[config.mk]
export PLATFORM = ihp-sg13g2
export DESIGN_NAME = ring_port_arbiter
export DESIGN_NICKNAME = d
export VERILOG_FILES = /design/src/rtl/ring_port_arbiter.sv
export SDC_FILE = /design/constraint.sdc
export NUM_CORES = 1
export LEC_CHECK = 0
export BUFFER_PORTS_ARGS = -buffer_cell sg13g2_buf_1
export CORE_MARGIN = 18
export CORE_UTILIZATION = 45
export CTS_CLUSTER_SIZE = 6
export DETAILED_ROUTE_END_ITERATION = 10
export HOLD_SLACK_MARGIN = 0.15
export PLACE_DENSITY = 0.79
export SYNTH_ARGS = -nofsm -noshare
export SYNTH_HDL_FRONTEND = slang
export SYNTH_SLANG_ARGS = --single-unit
[constraint.sdc]
create_clock -name clk -period 1.3 [get_ports clk]
set_clock_uncertainty 0.05 [all_clocks]
set_input_delay 0.065 -clock clk [delete_from_list [all_inputs] [get_ports clk]]
set_output_delay 0.065 -clock clk [all_outputs]
set_load 0.01 [all_outputs]
[src/rtl/ring_port_arbiter.sv]
`default_nettype none
// ============================================================================
//  Module   : ring_port_arbiter
//  Purpose  : Output-port stage of a ring router. It drains two upstream
//             depth-1 buffers (ring-through and local PE injection) with a
//             round-robin arbiter and writes one packet per grant into the
//             downstream link buffer. Ring-through packets have their
//             hop-count field decremented on the way through. A hop count
//             that is already zero saturates at zero and raises a sticky
//             error flag. Injected packets pass through unchanged.
//  Ports    : clk, reset      - clock, synchronous active-high reset
//             ring_empty/data - ring-through buffer status and read data
//             ring_rd         - ring-through buffer read enable
//             pe_empty/data   - PE injection buffer status and read data
//             pe_rd           - PE injection buffer read enable
//             out_full        - downstream link buffer full flag
//             out_wr/out_data - downstream write enable and packet
//             fwd_count       - saturating count of packets written
//             hop_err         - sticky: ring packet arrived with hop 0
//  Revision : 1.0 - initial release
// ============================================================================
module ring_port_arbiter #(
    parameter int WIDTH   = 64,
    parameter int HOP_LSB = 48,
    parameter int HOP_W   = 8
) (
    input  logic             clk,
    input  logic             reset,
    input  logic             ring_empty,
    input  logic [WIDTH-1:0] ring_data,
    output logic             ring_rd,
    input  logic             pe_empty,
    input  logic [WIDTH-1:0] pe_data,
    output logic             pe_rd,
    input  logic             out_full,
    output logic             out_wr,
    output logic [WIDTH-1:0] out_data,
    output logic [15:0]      fwd_count,
    output logic             hop_err
);

    typedef enum logic [1:0] {
        IDLE  = 2'd0,
        FETCH = 2'd1,
        SEND  = 2'd2
    } state_t;

    localparam logic SRC_RING = 1'b0;
    localparam logic SRC_PE   = 1'b1;

    state_t             r_state;
    logic               r_prio;        // 0: ring preferred, 1: PE preferred
    logic               r_grant_src;
    logic [WIDTH-1:0]   r_out_data;
    logic [15:0]        r_fwd_count;
    logic               r_hop_err;

    logic               w_issue;
    logic               w_ring_req;
    logic               w_pe_req;
    logic               w_ring_win;
    logic               w_pe_win;
    logic               w_send_ok;
    logic [HOP_W-1:0]   w_ring_hop;
    logic               w_hop_zero;
    logic [WIDTH-1:0]   w_ring_fwd;

    // Arbitration and handshake strobes. A SEND cycle that writes is also an
    // issue point, so the next read overlaps the current write and the port
    // sustains one packet every two cycles.
    always_comb begin
        w_ring_req = ~ring_empty;
        w_pe_req   = ~pe_empty;
        w_send_ok  = (r_state == SEND) && !out_full;
        w_issue    = (r_state == IDLE) || w_send_ok;
        w_ring_win = w_ring_req && (!w_pe_req || (r_prio == 1'b0));
        w_pe_win   = w_pe_req   && (!w_ring_req || (r_prio == 1'b1));

        // Strobes are gated by reset so nothing is read or written while the
        // port is being cleared.
        ring_rd    = !reset && w_issue && w_ring_win;
        pe_rd      = !reset && w_issue && w_pe_win;
        out_wr     = !reset && w_send_ok;
    end

    // Ring forwarding: decrement a nonzero hop count. A zero hop count is
    // forwarded as zero rather than wrapping to all-ones.
    always_comb begin
        w_ring_hop = ring_data[HOP_LSB +: HOP_W];
        w_hop_zero = (w_ring_hop == '0);
        w_ring_fwd = ring_data;
        if (!w_hop_zero) begin
            w_ring_fwd[HOP_LSB +: HOP_W] = w_ring_hop - HOP_W'(1);
        end
    end

    always_ff @(posedge clk) begin
        if (reset) begin
            r_state     <= IDLE;
            r_prio      <= 1'b0;
            r_grant_src <= SRC_RING;
            r_out_data  <= '0;
            r_fwd_count <= '0;
            r_hop_err   <= 1'b0;
        end else begin
            if (w_send_ok && (r_fwd_count != 16'hFFFF)) begin
                r_fwd_count <= r_fwd_count + 16'd1;
            end

            case (r_state)
                IDLE, SEND: begin
                    if (w_issue) begin
                        if (w_ring_win || w_pe_win) begin
                            r_grant_src <= w_pe_win ? SRC_PE : SRC_RING;
                            r_state     <= FETCH;
                            // On contention the loser becomes preferred next.
                            if (w_ring_req && w_pe_req) begin
                                r_prio <= ~r_prio;
                            end
                        end else begin
                            r_state <= IDLE;
                        end
                    end
                    // SEND with out_full high: hold state and data.
                end
                FETCH: begin
                    if (r_grant_src == SRC_RING) begin
                        r_out_data <= w_ring_fwd;
                        if (w_hop_zero) begin
                            r_hop_err <= 1'b1;
                        end
                    end else begin
                        r_out_data <= pe_data;
                    end
                    r_state <= SEND;
                end
                default: r_state <= IDLE;
            endcase
        end
    end

    assign out_data  = r_out_data;
    assign fwd_count = r_fwd_count;
    assign hop_err   = r_hop_err;

endmodule
`default_nettype wire

[ihp-sg13g2_excerpts/config.mk]
# From ihp-sg13g2/config.mk (excerpt)
# The design's config.mk overrides what is set with ?=.
export DONT_USE_CELLS += \
sg13g2_lgcp_1 \
sg13g2_sighold \
sg13g2_slgcp_1 \
sg13g2_dfrbp_2
export MIN_ROUTING_LAYER    ?= Metal2
export MAX_ROUTING_LAYER    ?= Metal5
[ihp-sg13g2_excerpts/tech.lef]
# From ihp-sg13g2/lef/sg13g2_tech.lef (excerpt)
LAYER Metal2
  TYPE ROUTING ;
  DIRECTION VERTICAL ;
  PITCH 0.48 ;
  WIDTH 0.20 ;
END Metal2
LAYER Metal3
  TYPE ROUTING ;
  DIRECTION HORIZONTAL ;
  PITCH 0.42 ;
  WIDTH 0.20 ;
END Metal3
LAYER Metal4
  TYPE ROUTING ;
  DIRECTION VERTICAL ;
  PITCH 0.48 ;
  WIDTH 0.20 ;
END Metal4
LAYER Metal5
  TYPE ROUTING ;
  DIRECTION HORIZONTAL ;
  PITCH 0.42 ;
  WIDTH 0.20 ;
END Metal5
# From ihp-sg13g2/lef/sg13g2_stdcell.lef (excerpt)
SITE CoreSite
  CLASS CORE ;
  SIZE 0.48 BY 3.78 ;
END CoreSite
[ihp-sg13g2_excerpts/setRC.tcl]
# From ihp-sg13g2/setRC.tcl (excerpt)
# kohm/um and pF/um, for estimates until the routed wires are extracted.
set_layer_rc -layer Metal2 -resistance 2.53519E-03 -capacitance 1.69121E-04
set_layer_rc -layer Metal3 -resistance 1.54329E-03 -capacitance 1.82832E-04
set_layer_rc -layer Metal4 -resistance 6.31424E-04 -capacitance 1.66454E-04
set_layer_rc -layer Metal5 -resistance 6.84051E-04 -capacitance 8.57431E-05
set_wire_rc -signal -resistance 2.07259E-03 -capacitance 1.73072E-04
set_wire_rc -clock -resistance 2.48603E-03 -capacitance 1.44812E-04
[ihp-sg13g2_excerpts/cells.lib]
/* An excerpt, not the whole library; the values are those that the flow read. It holds, for a
   selection of cell families, the type with the most total area after synthesis of the first run.
   It also covers part of the worst setup path after layout of the first run. Delay tables are given
   for some arcs of that path. Further tables are examples, with their first few index points only.
   Everything else is left out. */
/* ihp-sg13g2/lib/sg13g2_stdcell_typ_1p20V_25C.lib */
library (sg13g2_stdcell_typ_1p20V_25C) {
  delay_model : table_lookup;
  capacitive_load_unit (1,pf);
  leakage_power_unit : "1pW";
  time_unit : "1ns";
  voltage_unit : "1V";
  input_threshold_pct_fall : 50;
  input_threshold_pct_rise : 50;
  nom_temperature : 25;
  nom_voltage : 1.2;
  output_threshold_pct_fall : 50;
  output_threshold_pct_rise : 50;
  slew_lower_threshold_pct_fall : 20;
  slew_lower_threshold_pct_rise : 20;
  slew_upper_threshold_pct_fall : 80;
  slew_upper_threshold_pct_rise : 80;
  operating_conditions (sg13g2_stdcell_typ_1p20V_25C) {
    process : 1;
    temperature : 25;
    voltage : 1.2;
  }
  power_lut_template (POWER_7x7ds1) {
    variable_1 : input_transition_time;
    variable_2 : total_output_net_capacitance;
  }
  lu_table_template (TIMING_DELAY_7x7ds1) {
    variable_1 : input_net_transition;
    variable_2 : total_output_net_capacitance;
  }
  power_lut_template (passive_POWER_7x1ds1) {
    variable_1 : input_transition_time;
  }
  cell (sg13g2_a21oi_1) {
    area : 9.072;
    cell_leakage_power : 114.477;
    pin (Y) {
      direction : "output";
      function : "!((A1*A2)+B1)";
      max_capacitance : 0.3;
    }
    pin (A1) {
      direction : "input";
      capacitance : 0.00301392;
      rise_capacitance : 0.00298592;
      fall_capacitance : 0.00304192;
    }
    pin (A2) {
      direction : "input";
      capacitance : 0.00304949;
      rise_capacitance : 0.00309582;
      fall_capacitance : 0.00300316;
    }
    pin (B1) {
      direction : "input";
      capacitance : 0.00287829;
      rise_capacitance : 0.0029488;
      fall_capacitance : 0.00280779;
    }
  }
  cell (sg13g2_buf_1) {
    area : 7.2576;
    cell_leakage_power : 110.317;
    pin (X) {
      direction : "output";
      function : "A";
      max_capacitance : 0.3;
    }
    pin (A) {
      direction : "input";
      capacitance : 0.00226339;
      rise_capacitance : 0.00229273;
      fall_capacitance : 0.00223405;
    }
  }
  cell (sg13g2_buf_2) {
    area : 9.072;
    pin (X) {
      direction : "output";
      function : "A";
      max_capacitance : 0.6;
      timing () {
        related_pin : "A";
        timing_sense : positive_unate;
        timing_type : combinational;
        cell_rise (TIMING_DELAY_7x7ds1) {
          index_1 ("0.0186, 0.0966, 0.174, 0.3294, 0.6408, 1.263, 2.5074");
          index_2 ("0.001, 0.0468, 0.078, 0.1296, 0.216, 0.36, 0.6");
          values ( \
            "0.0560683, 0.126202, 0.169967, 0.241918, 0.362315, 0.562233, 0.895548", \
            "0.0935084, 0.164723, 0.20844, 0.280341, 0.400506, 0.601202, 0.934418", \
            "0.117733, 0.190429, 0.234213, 0.306203, 0.42641, 0.626761, 0.960431", \
            "0.152792, 0.229717, 0.272788, 0.344359, 0.46425, 0.664215, 0.997503", \
            "0.200937, 0.287749, 0.330368, 0.401223, 0.520785, 0.719891, 1.05289", \
            "0.26609, 0.368462, 0.411913, 0.48229, 0.601108, 0.800279, 1.13212", \
            "0.354724, 0.48041, 0.528316, 0.600564, 0.719995, 0.917843, 1.24889" \
          );
        }
      }
    }
    pin (A) {
      direction : "input";
      capacitance : 0.00261926;
      rise_capacitance : 0.002663;
      fall_capacitance : 0.00257552;
    }
  }
  cell (sg13g2_dfrbpq_1) {
    area : 48.9888;
    cell_leakage_power : 510.516;
    pin (Q) {
      direction : "output";
      function : "IQ";
      max_capacitance : 0.3;
    }
    pin (CLK) {
      direction : "input";
      capacitance : 0.00276968;
      rise_capacitance : 0.00296935;
      fall_capacitance : 0.00253673;
      internal_power () {
        rise_power (passive_POWER_7x1ds1) {
          index_1 ("0.0186, 0.0966, 0.174");
          values ( \
            "0.0110468, 0.0106605, 0.0106869" \
          );
        }
      }
    }
    pin (D) {
      direction : "input";
      capacitance : 0.00141962;
      rise_capacitance : 0.00140953;
      fall_capacitance : 0.00142972;
    }
    pin (RESET_B) {
      direction : "input";
      capacitance : 0.00508666;
      rise_capacitance : 0.00509659;
      fall_capacitance : 0.00507838;
    }
    ff (IQ,IQN) {
      clear : "RESET_B'";
      clocked_on : "CLK";
      next_state : "D";
    }
  }
  cell (sg13g2_dfrbpq_2) {
    area : 50.8032;
    pin (Q) {
      direction : "output";
      function : "IQ";
      max_capacitance : 0.6;
      timing () {
        related_pin : "CLK";
        timing_sense : non_unate;
        timing_type : rising_edge;
        cell_rise (TIMING_DELAY_7x7ds1) {
          index_1 ("0.0186, 0.0966, 0.174, 0.3294, 0.6408, 1.263, 2.5074");
          index_2 ("0.001, 0.0468, 0.078, 0.1296, 0.216, 0.36, 0.6");
          values ( \
            "0.167479, 0.239245, 0.282804, 0.354412, 0.474129, 0.673521, 1.006", \
            "0.205028, 0.276785, 0.320311, 0.392013, 0.511729, 0.711206, 1.04357", \
            "0.230715, 0.302456, 0.345941, 0.417511, 0.537241, 0.736556, 1.0695", \
            "0.269105, 0.340814, 0.384362, 0.455974, 0.575667, 0.774967, 1.10725", \
            "0.3243, 0.396061, 0.439583, 0.511148, 0.630938, 0.830225, 1.16242", \
            "0.400433, 0.47233, 0.515871, 0.587529, 0.707205, 0.906748, 1.23883", \
            "0.502744, 0.575123, 0.618683, 0.690349, 0.810033, 1.00941, 1.34157" \
          );
        }
      }
    }
    pin (CLK) {
      direction : "input";
      capacitance : 0.00277906;
      rise_capacitance : 0.00297907;
      fall_capacitance : 0.00254571;
    }
    pin (D) {
      direction : "input";
      capacitance : 0.00142328;
      rise_capacitance : 0.00141333;
      fall_capacitance : 0.00143324;
    }
    pin (RESET_B) {
      direction : "input";
      capacitance : 0.00513072;
      rise_capacitance : 0.00514108;
      fall_capacitance : 0.00512209;
    }
    ff (IQ,IQN) {
      clear : "RESET_B'";
      clocked_on : "CLK";
      next_state : "D";
    }
  }
  cell (sg13g2_mux2_1) {
    area : 18.144;
    cell_leakage_power : 246.339;
    pin (X) {
      direction : "output";
      function : "(!S*A0)+(S*A1)";
      max_capacitance : 0.3;
      internal_power () {
        related_pin : "S";
        rise_power (POWER_7x7ds1) {
          index_1 ("0.0186, 0.0966, 0.174");
          index_2 ("0.001, 0.0234, 0.039");
          values ( \
            "0.00907677, 0.00945737, 0.00948487", \
            "0.00898543, 0.00934673, 0.00940513", \
            "0.00895423, 0.00924473, 0.00930633" \
          );
        }
      }
    }
    pin (A0) {
      direction : "input";
      capacitance : 0.00278055;
      rise_capacitance : 0.00282301;
      fall_capacitance : 0.00273808;
    }
    pin (A1) {
      direction : "input";
      capacitance : 0.00288461;
      rise_capacitance : 0.0029269;
      fall_capacitance : 0.00284232;
    }
    pin (S) {
      direction : "input";
      capacitance : 0.00505031;
      rise_capacitance : 0.00509659;
      fall_capacitance : 0.00500403;
    }
  }
  cell (sg13g2_nor2_1) {
    area : 7.2576;
    cell_leakage_power : 82.9235;
    pin (Y) {
      direction : "output";
      function : "!(A+B)";
      max_capacitance : 0.3;
    }
    pin (A) {
      direction : "input";
      capacitance : 0.00304068;
      rise_capacitance : 0.00301218;
      fall_capacitance : 0.00306918;
    }
    pin (B) {
      direction : "input";
      capacitance : 0.00291906;
      rise_capacitance : 0.00299277;
      fall_capacitance : 0.00284534;
    }
  }
}
[Cells and area after synthesis of the first run, for the excerpt's cell types]
Instances and area
  dfrbpq_1: number 85, total area 4164.0 um2
  mux2_1: number 61, total area 1106.8 um2
  nor2_1: number 131, total area 950.7 um2
  buf_1: number 35, total area 254.0 um2
  a21oi_1: number 21, total area 190.5 um2
  buf_2: number 2, total area 18.1 um2
  types not in the excerpt (26): number 169, total area 1647.2 um2
  total: number 504, total area 8331.5 um2

[Cell delays on the worst setup path of the routed design of the first run]
Loads are pin plus wire capacitance. Wire resistance can move a delay away from a plain table lookup.
Launch
  path kind: reg2reg
  clock arrival at the launching flip-flop: 0.3342 ns
Arc by arc
  dfrbpq_2: pins CLK->Q, edge in and out rise->rise, input wire delay 0.0000 ns, slew at the input 0.0350 ns, fanout 2, output load 0.0130 pF, arc delay 0.1942 ns, output arrival 0.5284 ns
  buf_8: pins A->X, edge in and out rise->rise, input wire delay 0.0000 ns, slew at the input 0.0399 ns, fanout 7, output load 0.0470 pF, arc delay 0.0836 ns, output arrival 0.6121 ns
  buf_2: pins A->X, edge in and out rise->rise, input wire delay 0.0018 ns, slew at the input 0.0363 ns, fanout 4, output load 0.0263 pF, arc delay 0.1033 ns, output arrival 0.7172 ns
  mux2_1: pins S->X, edge in and out rise->fall, input wire delay 0.0002 ns, slew at the input 0.0633 ns, fanout 1, output load 0.0034 pF, arc delay 0.1649 ns, output arrival 0.8823 ns
  dlygate4sd3_1: pins A->X, edge in and out fall->fall, input wire delay 0.0000 ns, slew at the input 0.0359 ns, fanout 1, output load 0.0041 pF, arc delay 0.3792 ns, output arrival 1.2615 ns
  nor2_1: pins B->Y, edge in and out fall->rise, input wire delay 0.0000 ns, slew at the input 0.0399 ns, fanout 1, output load 0.0108 pF, arc delay 0.1013 ns, output arrival 1.3628 ns
  nor3_2: pins C->Y, edge in and out rise->fall, input wire delay 0.0002 ns, slew at the input 0.1103 ns, fanout 1, output load 0.0054 pF, arc delay 0.0532 ns, output arrival 1.4161 ns
End of the path
  data arrival time: 1.4162 ns
  required time: 1.4730 ns
  path slack: 0.0568 ns

==> metrics.md, run 1 <==
| Metric | Value |
|---|---|
| Status | `finished, violations left` |
| Failing checks | `fanout limit` |
| Max-fanout violation count | `1` |
| CP Launch Type | `register` |
| First-pass GRT wire length | `41,130 um` |
| WHS Path Cells | `5` |
| First drt pass iteration count | `5` |
| CP Capture Type | `register` |
| Die Height | `172.1 um` |
| Ys Warns | `1` |
| Fin crit period | `1.243 ns` |
| Crit path max fanout | `7` |
| RSZ-0062 raised after global routing | `yes` |
| Vias in the first global route | `5,416` |
| Worst slew pin tran | `0.3499 ns` |
| Reg2Reg Depth | `6` |
| Core area | `17,910 um^2` |
| Area grow syn2layout | `62.59%` |
| Pre-CTS setup slack | `0.04814 ns` |
| Yosys cell types | `32` |
| RD Place Congestion | `0.5342` |
| Setup ws final | `0.05678 ns` |
| CTS sink cnt | `85` |
| CTS H-tree depth | `4` |
| GRT Overall Usage | `0.1276` |
| Post-route cell area | `13,550 um^2` |
| Leakage power | `380.6 nW` |
| Root Driver | `buf_4` |
| WP buf/inv | `3` |
| Post-DP Area | `10,730 um^2` |
| RR Startpoint | `r_grant_src` |
| Hold Path Class | `in -> reg` |
| WL/cell | `28.32 um` |
| Slack of the worst reg-to-reg path | `0.06 ns` |
| Slowest-stage cell, CP | `dlygate4sd3_1` |
| # Taps | `0` |
| Crit Path Category | `reg -> reg` |
| CP max stage delay | `0.38 ns` |
| Post-route clock period utilization | `0.9563` |
| Avg Synthesized Cell Area | `16.53 um^2` |
| Routed WL | `28,350 um` |
| Fill count | `766` |
| Die Area | `29,610 um^2` |
| # rows | `35` |
| Cells after Synth | `504` |
| Design Power | `6.715 mW` |
| DRT iter0 DRCs | `469` |
| Hold Fails Final Rpt | `0` |
| Hold path startpoint | `ring_data[51]` |
| Initial antenna violation count | `0` |
| ANT cells | `0` |
| Fin cells | `1,001` |
| Crit-path cells | `buf_8 > buf_2 > mux2_1 > dlygate4sd3_1 > nor2_1 > nor3_2` |
| Cells after DPL | `830` |
| Routed vias/inst | `5.631` |
| Worst endpoint required time | `1.47 ns` |
| Residual DRC count | `0` |
| Grt ovf | `0` |
| Routed Antenna Nets | `0` |
| Hpwl dp | `17,470 um` |
| Die width | `172.1 um` |
| Max_cap viols | `0` |
| Slew headroom | `0.8604` |
| Fin nets | `1,125` |
| Starting density of the core | `0.4652` |
| Power per standard cell area | `495.7 nW/um^2` |
| Clock Path Buffers | `2` |
| Reg clk slew, reported paths | `0.04 ns` |
| Fraction of layout cells with a size suffix above 1 | `0.05195` |
| Worst r2r dst | `out_data[24]` |
| Fmax | `804.4 MHz` |
| CTS tree | `done` |
| Arrival time at the worst endpoint | `1.42 ns` |
| CTS Buf Count | `17` |
| Hold EP | `out_data[54]` |
| Cell area after synthesis | `8332 um^2` |
| Worst skew pair latency | `0.34 ns` |
| Family with the most delay on the worst path | `buffers and inverters` |
| Vias after detailed routing | `5,637` |
| Max-slew violations | `0` |
| Port Buffers | `216` |
| Peak supply drop | `5961 uV` |
| Flop and latch count out of synthesis | `85` |
| I/O pin count | `217` |
| Largest net degree at the start of global routing | `17` |
| Setup violations, final | `0` |
| Part of the Yosys area used for sequential elements | `0.4998` |
cell usage in the layout, fill, tap and decap left out:
master	count
nor4_2	5
nand3_1	3
a21oi_1	21
buf_2	11
nand2b_1	4
nor3_2	2
dfrbpq_1	82
or4_1	3
a21o_1	2
nor4_1	4
and3_1	1
nor2b_1	6
a221oi_1	1
buf_4	5
nand2_1	8
or3_2	3
nor2b_2	2
xnor2_1	3
a21oi_2	1
mux2_1	61
dlygate4sd2_1	1
o21ai_1	17
nor2_2	2
dfrbpq_2	3
nor3_1	64
buf_8	18
buf_1	269
a22oi_1	7
and2_1	3
nor2_1	130
and4_1	2
dlygate4sd3_1	137
nand3b_1	1
nand4_1	7
xor2_1	1
tiehi	85
inv_1	26
per-layer routing:
layer / GRT usage / wire, um / vias to the layer above
Metal1: - / - / 2693
Metal2: 0.3536 / 15210 / 2574
Metal3: 0.1499 / 9797 / 354
Metal4: 0.03455 / 3272 / 16
Metal5: 0 / 66 / -
power breakdown:
part           switching (mW)  internal (mW)
Clock                   0.738          0.954
Combinational           0.547          0.624
Sequential             0.0699           3.78
Total                    1.35           5.36
worst register-to-register path: cells and delay by family (launching register included):
kind	cells	stage delay, ns
simple gates	2	0.15
mux	1	0.17
buf+inv	3	0.57
flops	1	0.19
through the flow:
stage,TNS (ns),util,hold WS [ns]
3_5_place_dp,0,0.5994,0.2008
5_1_grt,-0.006506,0.7564,0.2311
6_report,0,0.7564,0.2071
4_1_cts,0,0.7505,0.1794
3_3_place_gp,0,0.5994,0.1960
2_1_floorplan,0,-,0.08693
final cells by class:
cell class,count,area [um^2],area share
inverters,15,81.65,0.006027
clock buffers,17,391.9,0.02893
repair buffers,424,4409,0.3255
flip-flops and latches,85,4169,0.3078
tie cells,85,616.9,0.04554
clock inverters,11,59.88,0.004420
multi-input cells,364,3817,0.2818
synth_stat cells (all sizes together):
cell type	n	area, um^2
nor2	132	961.6
dfrbpq	85	4164
nor3	66	606.0
mux2	61	1107
buf	39	301.2
a21oi	22	205.0
o21ai	17	154.2
inv	15	81.65
nor4	9	130.6
nand2	8	58.06
nor2b	8	72.58
a22oi	7	75.94
nand4	7	76.20
nand2b	4	36.29
and2	3	27.22
nand3	3	27.22
or3	3	43.55
or4	3	43.55
xnor2	3	43.55
a21o	2	25.40
and4	2	29.03
a221oi	1	14.52
and3	1	12.70
nand3b	1	12.70
tiehi	1	7.258
xor2	1	14.52
worst max-delay path by stage:
stage / start / endpoint / slack (ns) / depth (start not counted)
CTS: r_grant_src / out_data[21] / 0.02 / 6
global placement: fwd_count[2] / fwd_count[1] / 0.12 / 6
floorplan: fwd_count[7] / fwd_count[11] / 0.07 / 5
finish: r_grant_src / out_data[24] / 0.06 / 6
global route: fwd_count[2] / fwd_count[15] / -0.007 / 6
detailed placement: fwd_count[2] / fwd_count[2] / 0.05 / 6
sequential cells by signal, summed over array words and instances (netlist names):
| signal | flops |
|---|---|
| out_data | 64 |
| fwd_count | 16 |
| r_state | 2 |
| hop_err | 1 |
| r_grant_src | 1 |
| r_prio | 1 |
cell families (layout without fill, tap and decap cells):
| group | Yosys count | after routing | synth area share |
|---|---|---|---|
| AOI/OAI and AO/OA | 49 | 49 | 0.05703 |
| xor gates and xnor gates | 4 | 4 | 0.006969 |
| buffers and inverters | 54 | 467 | 0.04595 |
| DFF | 85 | 85 | 0.4998 |
| muxes | 61 | 61 | 0.1328 |
| other | 1 | 85 | 0.0008711 |
| and+or+nand+nor | 250 | 250 | 0.2565 |
timing repair:
item / CTS / global route
endpoints found under the setup margin: 0 / 18
hold buffers: 138 / 0
hold endpoints to repair: 77 / 0
setup buffers: 0 / 4
gates resized for setup: 0 / 17
No activity file was read; power rests on OpenSTA's default activity.
==> inputs of run 2 (changes only) <==
- SETUP_SLACK_MARGIN: default -> 0.4
==> run 2 against run 1 <==
  * The flow still finishes with violations (fanout limit)
  * Combinational power up 57%
  * Non-clock buffer count grew 64
  * Via count is 21% higher
  * Largest cell class unchanged
  * Highest routed layer unchanged
==> metrics.md, run 2 (same netlist as run 1, synthesis figures left out) <==
| Metric | Value |
|---|---|
| Worst endpoint required time | `1.44 ns` |
| Wl on Metal2 | `19,210 um` |
| Residual DRC count | `0` |
| Die Area | `29,610 um^2` |
| Metal3 Wirelength | `14,300 um` |
| I/O pin count | `217` |
| Highest metal used | `Metal5` |
| Worst slew pin tran | `0.2760 ns` |
| Fin crit period | `1.228 ns` |
| Worst skew pair latency | `0.33 ns` |
| Power per standard cell area | `466.6 nW/um^2` |
| Grt ovf | `0` |
| Fmax | `814.4 MHz` |
| Post-DP Area | `10,820 um^2` |
| CTS Buf Count | `17` |
| Metal4 wire len | `6521 um` |
| CTS tree | `done` |
| Design Power | `7.564 mW` |
| DRT iter0 DRCs | `667` |
| Hpwl dp | `17,760 um` |
| Hold Path Class | `in -> reg` |
| CTS H-tree depth | `4` |
| # rows | `35` |
| Peak supply drop | `6039 uV` |
| CP max stage delay | `0.42 ns` |
| GRT Overall Usage | `0.1515` |
| Routed WL | `40,040 um` |
| Leakage power | `308.1 nW` |
| Fill count | `425` |
| Family with the most delay on the worst path | `simple AND/OR/NAND/NOR gates` |
| Slowest-stage cell, CP | `dlygate4sd3_1` |
| Post-route clock period utilization | `0.9446` |
| Hold Fails Final Rpt | `0` |
| CP Launch Type | `input pin` |
| Most common cell after layout, fill and taps aside | `buf_1` |
| RSZ-0062 raised after global routing | `yes` |
| Status | `finished, violations left` |
| Fin nets | `1,189` |
| CTS sink cnt | `85` |
| WL/cell | `37.46 um` |
| Vias in the first global route | `6,206` |
| Initial antenna violation count | `0` |
| Area grow syn2layout | `94.58%` |
| Root Driver | `buf_4` |
| Largest net degree at the start of global routing | `17` |
| WP buf/inv | `3` |
| Reg clk slew, reported paths | `0.04 ns` |
| CP dominant cell by count | `nor4_2` |
| Crit-path cells | `buf_1 > dlygate4sd3_1 > nor4_2 > buf_2 > and4_1 > nor4_2 > nor4_2` |
| Max-fanout violation count | `1` |
| Port Buffers | `216` |
| Arrival time at the worst endpoint | `1.37 ns` |
| Routed vias/inst | `6.364` |
| First drt pass iteration count | `5` |
| Post-route cell area | `16,210 um^2` |
| CP Capture Type | `register` |
| Routed Antenna Nets | `0` |
| # Taps | `0` |
| Failing checks | `fanout limit` |
| Max_cap viols | `0` |
| Die width | `172.1 um` |
| RD Place Congestion | `0.5669` |
| ANT cells | `0` |
| Max reg flops | `64` |
| Slew headroom | `0.8899` |
| Vias after detailed routing | `6,803` |
| Die Height | `172.1 um` |
| First-pass GRT wire length | `49,180 um` |
| Core area | `17,910 um^2` |
| Crit Path Category | `in -> reg` |
| Max-slew violations | `0` |
| Fraction of layout cells with a size suffix above 1 | `0.2909` |
| Clock Path Buffers | `2` |
| Starting density of the core | `0.4652` |
| Crit path max fanout | `5` |
| Setup violations, final | `0` |
| Most frequent cells in the layout | `269 x buf_1, 135 x dlygate4sd3_1, 102 x nor2_2, 85 x tiehi, 67 x dfrbpq_1` |
-- run 2: changes by cell type in the layout (fill, tap and decap cells not counted), sizes merged --
| cell | change |
|---|---|
| dlygate4sd3 | -2 |
| buf | +70 |
-- run 2: layer usage --
metal | global-route usage | vias to the layer above
Metal5 | 0 | -
Metal1 | - | 2832
Metal3 | 0.1913 | 672
Metal2 | 0.4200 | 3295
Metal4 | 0.02375 | 4
-- run 2: worst paths after layout --
check | cells past startpoint | endpoint | from | slack [ns]
setup / recovery | 7 | out_data[54] | ring_data[51] | 0.07
hold / removal | 5 | out_data[51] | ring_data[49] | 0.18
setup reg to reg | 6 | fwd_count[15] | fwd_count[3] | 0.08
hold reg to reg | 2 | hop_err | hop_err | 0.25
-- run 2: worst register-to-register path: stages, from the launching register on --
cell and delay, ns:
dfrbpq_2 0.20, nand4_1 0.14, buf_2 0.14, nor4_2 0.16, buf_2 0.14, nand4_1 0.14, a21oi_1 0.12
-- run 2: layout make-up --
type	instances	area (um^2)	share of cell area
clock buffers	21	420.9	0.02597
clock inverters	11	59.88	0.003693
multi-input cells	364	4703	0.2901
flip-flops and latches	85	4197	0.2589
inverters	15	81.65	0.005036
tie cells	85	616.9	0.03805
repair buffers	488	6133	0.3783
-- run 2: timing repair --
action | 4_1_cts | 5_1_grt
hold buffers | 136 | 0
gates cloned | 0 | 0
setup buffers | 67 | 9
pin swaps | 87 | 47
setup endpoints to repair | 86 | 96
resized for setup | 206 | 117
endpoints found under the hold margin | 71 | 0
-- run 2: through the flow --
stage / TNS [ns] / cells / worst slack (ns) / utilization / hold WS [ns]
after floorplan: 0 / 588 / 0.1548 / - / 0.08693
after global placement: 0 / 825 / 0.1562 / 0.6040 / 0.1959
after detailed placement: 0 / 825 / 0.06259 / 0.6040 / 0.1986
after CTS: 0 / 1060 / 0.1658 / 0.8642 / 0.1308
after global routing: -0.003748 / 1069 / -0.003748 / 0.9053 / 0.1747
final: 0 / 1069 / 0.07208 / 0.9053 / 0.1801
-- run 2: where the power goes --
group | internal [mW] | switching, mW | total, mW
Sequential | 3.78 | 0.110 | 3.89
Combinational | 0.992 | 0.847 | 1.84
Clock | 0.989 | 0.842 | 1.83
Total | 5.76 | 1.80 | 7.56
==> inputs of run 3 (changes only) <==
- ABC_AREA: default -> 1
- CORE_ASPECT_RATIO: default -> 0.8
- CORE_UTILIZATION: 45 -> 44
- HOLD_SLACK_MARGIN: 0.15 -> 0.1
- PLACE_DENSITY: 0.79 -> 0.78
==> run 3 against run 2 <==
  * The flow finishes with violations (fanout limit, setup timing)
  * First-iteration DRC count shrank 4.3%
  * Worst setup slack worse by 0.40 ns
  * Critical path depth up 5
  * Wire length shrank 19%
  * Clock-buffer cell count fell by 4
  * Sequential power about the same
  * Largest cell class unchanged
==> metrics.md, run 3 <==
| Metric | Value |
|---|---|
| Post-DP Area | `10,460 um^2` |
| Port Buffers | `216` |
| Metal3 Wirelength | `11,370 um` |
| Post-synth top area share | `0.5293` |
| Most common cell after layout, fill and taps aside | `buf_1` |
| I/O pin count | `217` |
| CTS sink cnt | `85` |
| Worst endpoint required time | `1.42 ns` |
| CP dominant cell by count | `nor3_2` |
| Max-slew violations | `0` |
| Post-route cell area | `15,290 um^2` |
| Cell area after synthesis | `7867 um^2` |
| GRT Overall Usage | `0.1416` |
| Post-route clock period utilization | `1.253` |
| Fin cells | `1,071` |
| Slew headroom | `0.9022` |
| CP Launch Type | `register` |
| Failing checks | `fanout limit, setup timing` |
| CTS H-tree depth | `4` |
| RSZ-0062 raised after global routing | `yes` |
| Ranking of synthesized cells by area | `dfrbpq_1 53%, a21oi_1 16%, o21ai_1 8.5%, nand2_1 7.7%, buf_1 3.3%` |
| Area grow syn2layout | `94.35%` |
| # Taps | `0` |
| Worst slew pin tran | `0.2453 ns` |
| Pre-CTS setup slack | `-0.2922 ns` |
| Residual DRC count | `0` |
| Hold Slack | `0.01958 ns` |
| Hold Fails Final Rpt | `0` |
| Setup TNS | `-4.620 ns` |
| Die Height | `155.6 um` |
| Peak supply drop | `7036 uV` |
| GR Layer Usage Metal4 | `0.02109` |
| Setup violations, final | `16` |
| Yosys cell types | `25` |
| Design Power | `8.131 mW` |
| First-pass GRT wire length | `45,480 um` |
| WL/cell | `30.13 um` |
| Crit Path Category | `reg -> reg` |
| Grt ovf | `0` |
| Part of the Yosys area used for sequential elements | `0.5293` |
| CP max stage delay | `0.19 ns` |
| Max-fanout violation count | `1` |
| Most Used Layer, Global Route | `Metal2` |
| Power per standard cell area | `531.8 nW/um^2` |
| Worst skew pair latency | `0.29 ns` |
| WP buf/inv | `3` |
| Final design utilization | `0.8769` |
| Top cells by instance count after synthesis | `143 x a21oi_1, 85 x dfrbpq_1, 83 x nand2_1` |
| Avg Synthesized Cell Area | `15.01 um^2` |
| Max reg flops | `64` |
| Hpwl dp | `17,950 um` |
| Slowest-stage cell, CP | `dfrbpq_2` |
| Initial antenna violation count | `0` |
| GR Layer Usage Metal2 | `0.4019` |
| Cells after DPL | `867` |
| Fmax | `614.0 MHz` |
| Fraction of layout cells with a size suffix above 1 | `0.1886` |
| DRT iter0 DRCs | `638` |
| # rows | `31` |
| Die Area | `28,860 um^2` |
| Root Driver | `buf_8` |
| CP Capture Type | `register` |
| Clock Path Buffers | `2` |
| Die width | `185.5 um` |
| Largest area contributor in the netlist | `dfrbpq_1` |
| Metal4 wire len | `4503 um` |
| Routed WL | `32,270 um` |
| Top-count cell post-synth | `a21oi_1` |
| Leakage power | `312.0 nW` |
| Setup ws final | `-0.3288 ns` |
| Wl on Metal2 | `16,350 um` |
| Top_reg_cell synth | `dfrbpq_1` |
| Core area | `17,440 um^2` |
| CTS Buf Count | `17` |
| Crit-path cells | `inv_2 > nor3_2 > nand4_1 > nor3_2 > nand4_1 > nor3_2 > nand3_1 > buf_2 > buf_8 > nand3_1 > nand2_1 > nor2_1` |
| Fin nets | `1,195` |
| Reg clk slew, reported paths | `0.03 ns` |
| ANT cells | `0` |
| Ys Warns | `1` |
| Vias in the first global route | `5,951` |
| First drt pass iteration count | `5` |
| Cells after Synth | `524` |
| Largest net degree at the start of global routing | `17` |
| Routed Antenna Nets | `0` |
| Vias after detailed routing | `6,400` |
| Metal3 GRT Util | `0.1728` |
| Starting density of the core | `0.4512` |
| Crit path max fanout | `8` |
| Family with the most delay on the worst path | `simple AND/OR/NAND/NOR gates` |
| Flop and latch count out of synthesis | `85` |
| Fin crit period | `1.629 ns` |
| Most frequent cells in the layout | `282 x buf_1, 127 x dlygate4sd3_1, 85 x tiehi, 79 x dfrbpq_1, 76 x a21oi_1` |
| Arrival time at the worst endpoint | `1.75 ns` |
| RD Place Congestion | `0.6037` |
| Routed vias/inst | `5.976` |
| CTS tree | `done` |
| Hold Path Class | `in -> reg` |
| Status | `finished, violations left` |
| Max_cap viols | `0` |
## run 3: changes by cell type after synthesis, sizes merged, moves of 10 or more
cell	before	now
nand3	3	13
mux2	61	0
nand2	8	85
inv	15	30
nor2	132	25
o21ai	17	74
nor3	66	10
a21oi	22	144
## run 3: where the power goes
part | internal [mW] | total [mW] | switching, mW
clock | 1.86 | 2.77 | 0.908
sequential | 3.80 | 3.89 | 0.0848
combinational | 0.792 | 1.47 | 0.681
total | 6.46 | 8.13 | 1.67
## run 3: cell type report
class / instances / area [um^2]
tie cells: 85 / 616.9
inverters: 30 / 196.0
repair buffers: 474 / 5777
clock buffers: 17 / 749.3
multi-input cells: 369 / 3716
flip-flops and latches: 85 / 4175
clock inverters: 11 / 59.88
fillers: 516 / 2146
## run 3: routing by layer
metal / part of all wire / up-vias
Metal5: 0.0014 / -
Metal2: 0.51 / 3014
Metal3: 0.35 / 520
Metal1: - / 2862
Metal4: 0.14 / 4
## run 3: worst reg2reg max path: stages, from the launching register on
cell and delay, ns:
dfrbpq_2 0.19, inv_2 0.03, nor3_2 0.10, nand4_1 0.19, nor3_2 0.11, nand4_1 0.18, nor3_2 0.11, nand3_1 0.14
buf_2 0.12, buf_8 0.09, nand3_1 0.06, nand2_1 0.06, nor2_1 0.06
## run 3: final timing paths
kind | slack, ns | from | end | cells after the start
max reg2reg | -0.33 | fwd_count[2] | fwd_count[4] | 12
max | -0.33 | fwd_count[2] | fwd_count[4] | 12
min | 0.02 | ring_empty | r_state[0] | 4
min reg2reg | 0.26 | hop_err | hop_err | 2
## run 3: timing repair
action                                  4_1_cts  5_1_grt
endpoints found under the setup margin       84       86
pin swaps                                    24       35
hold buffers                                132        1
endpoints found under the hold margin        74        4
gates resized for setup                     142       77
setup buffers                                21       23
## run 3: cells by family after synthesis
kind of cell	share of synthesized area
other cells	0.0009225
compound gates	0.2537
xor+xnor	0.009225
simple gates	0.1464
flops	0.5293
buf+inv	0.06042
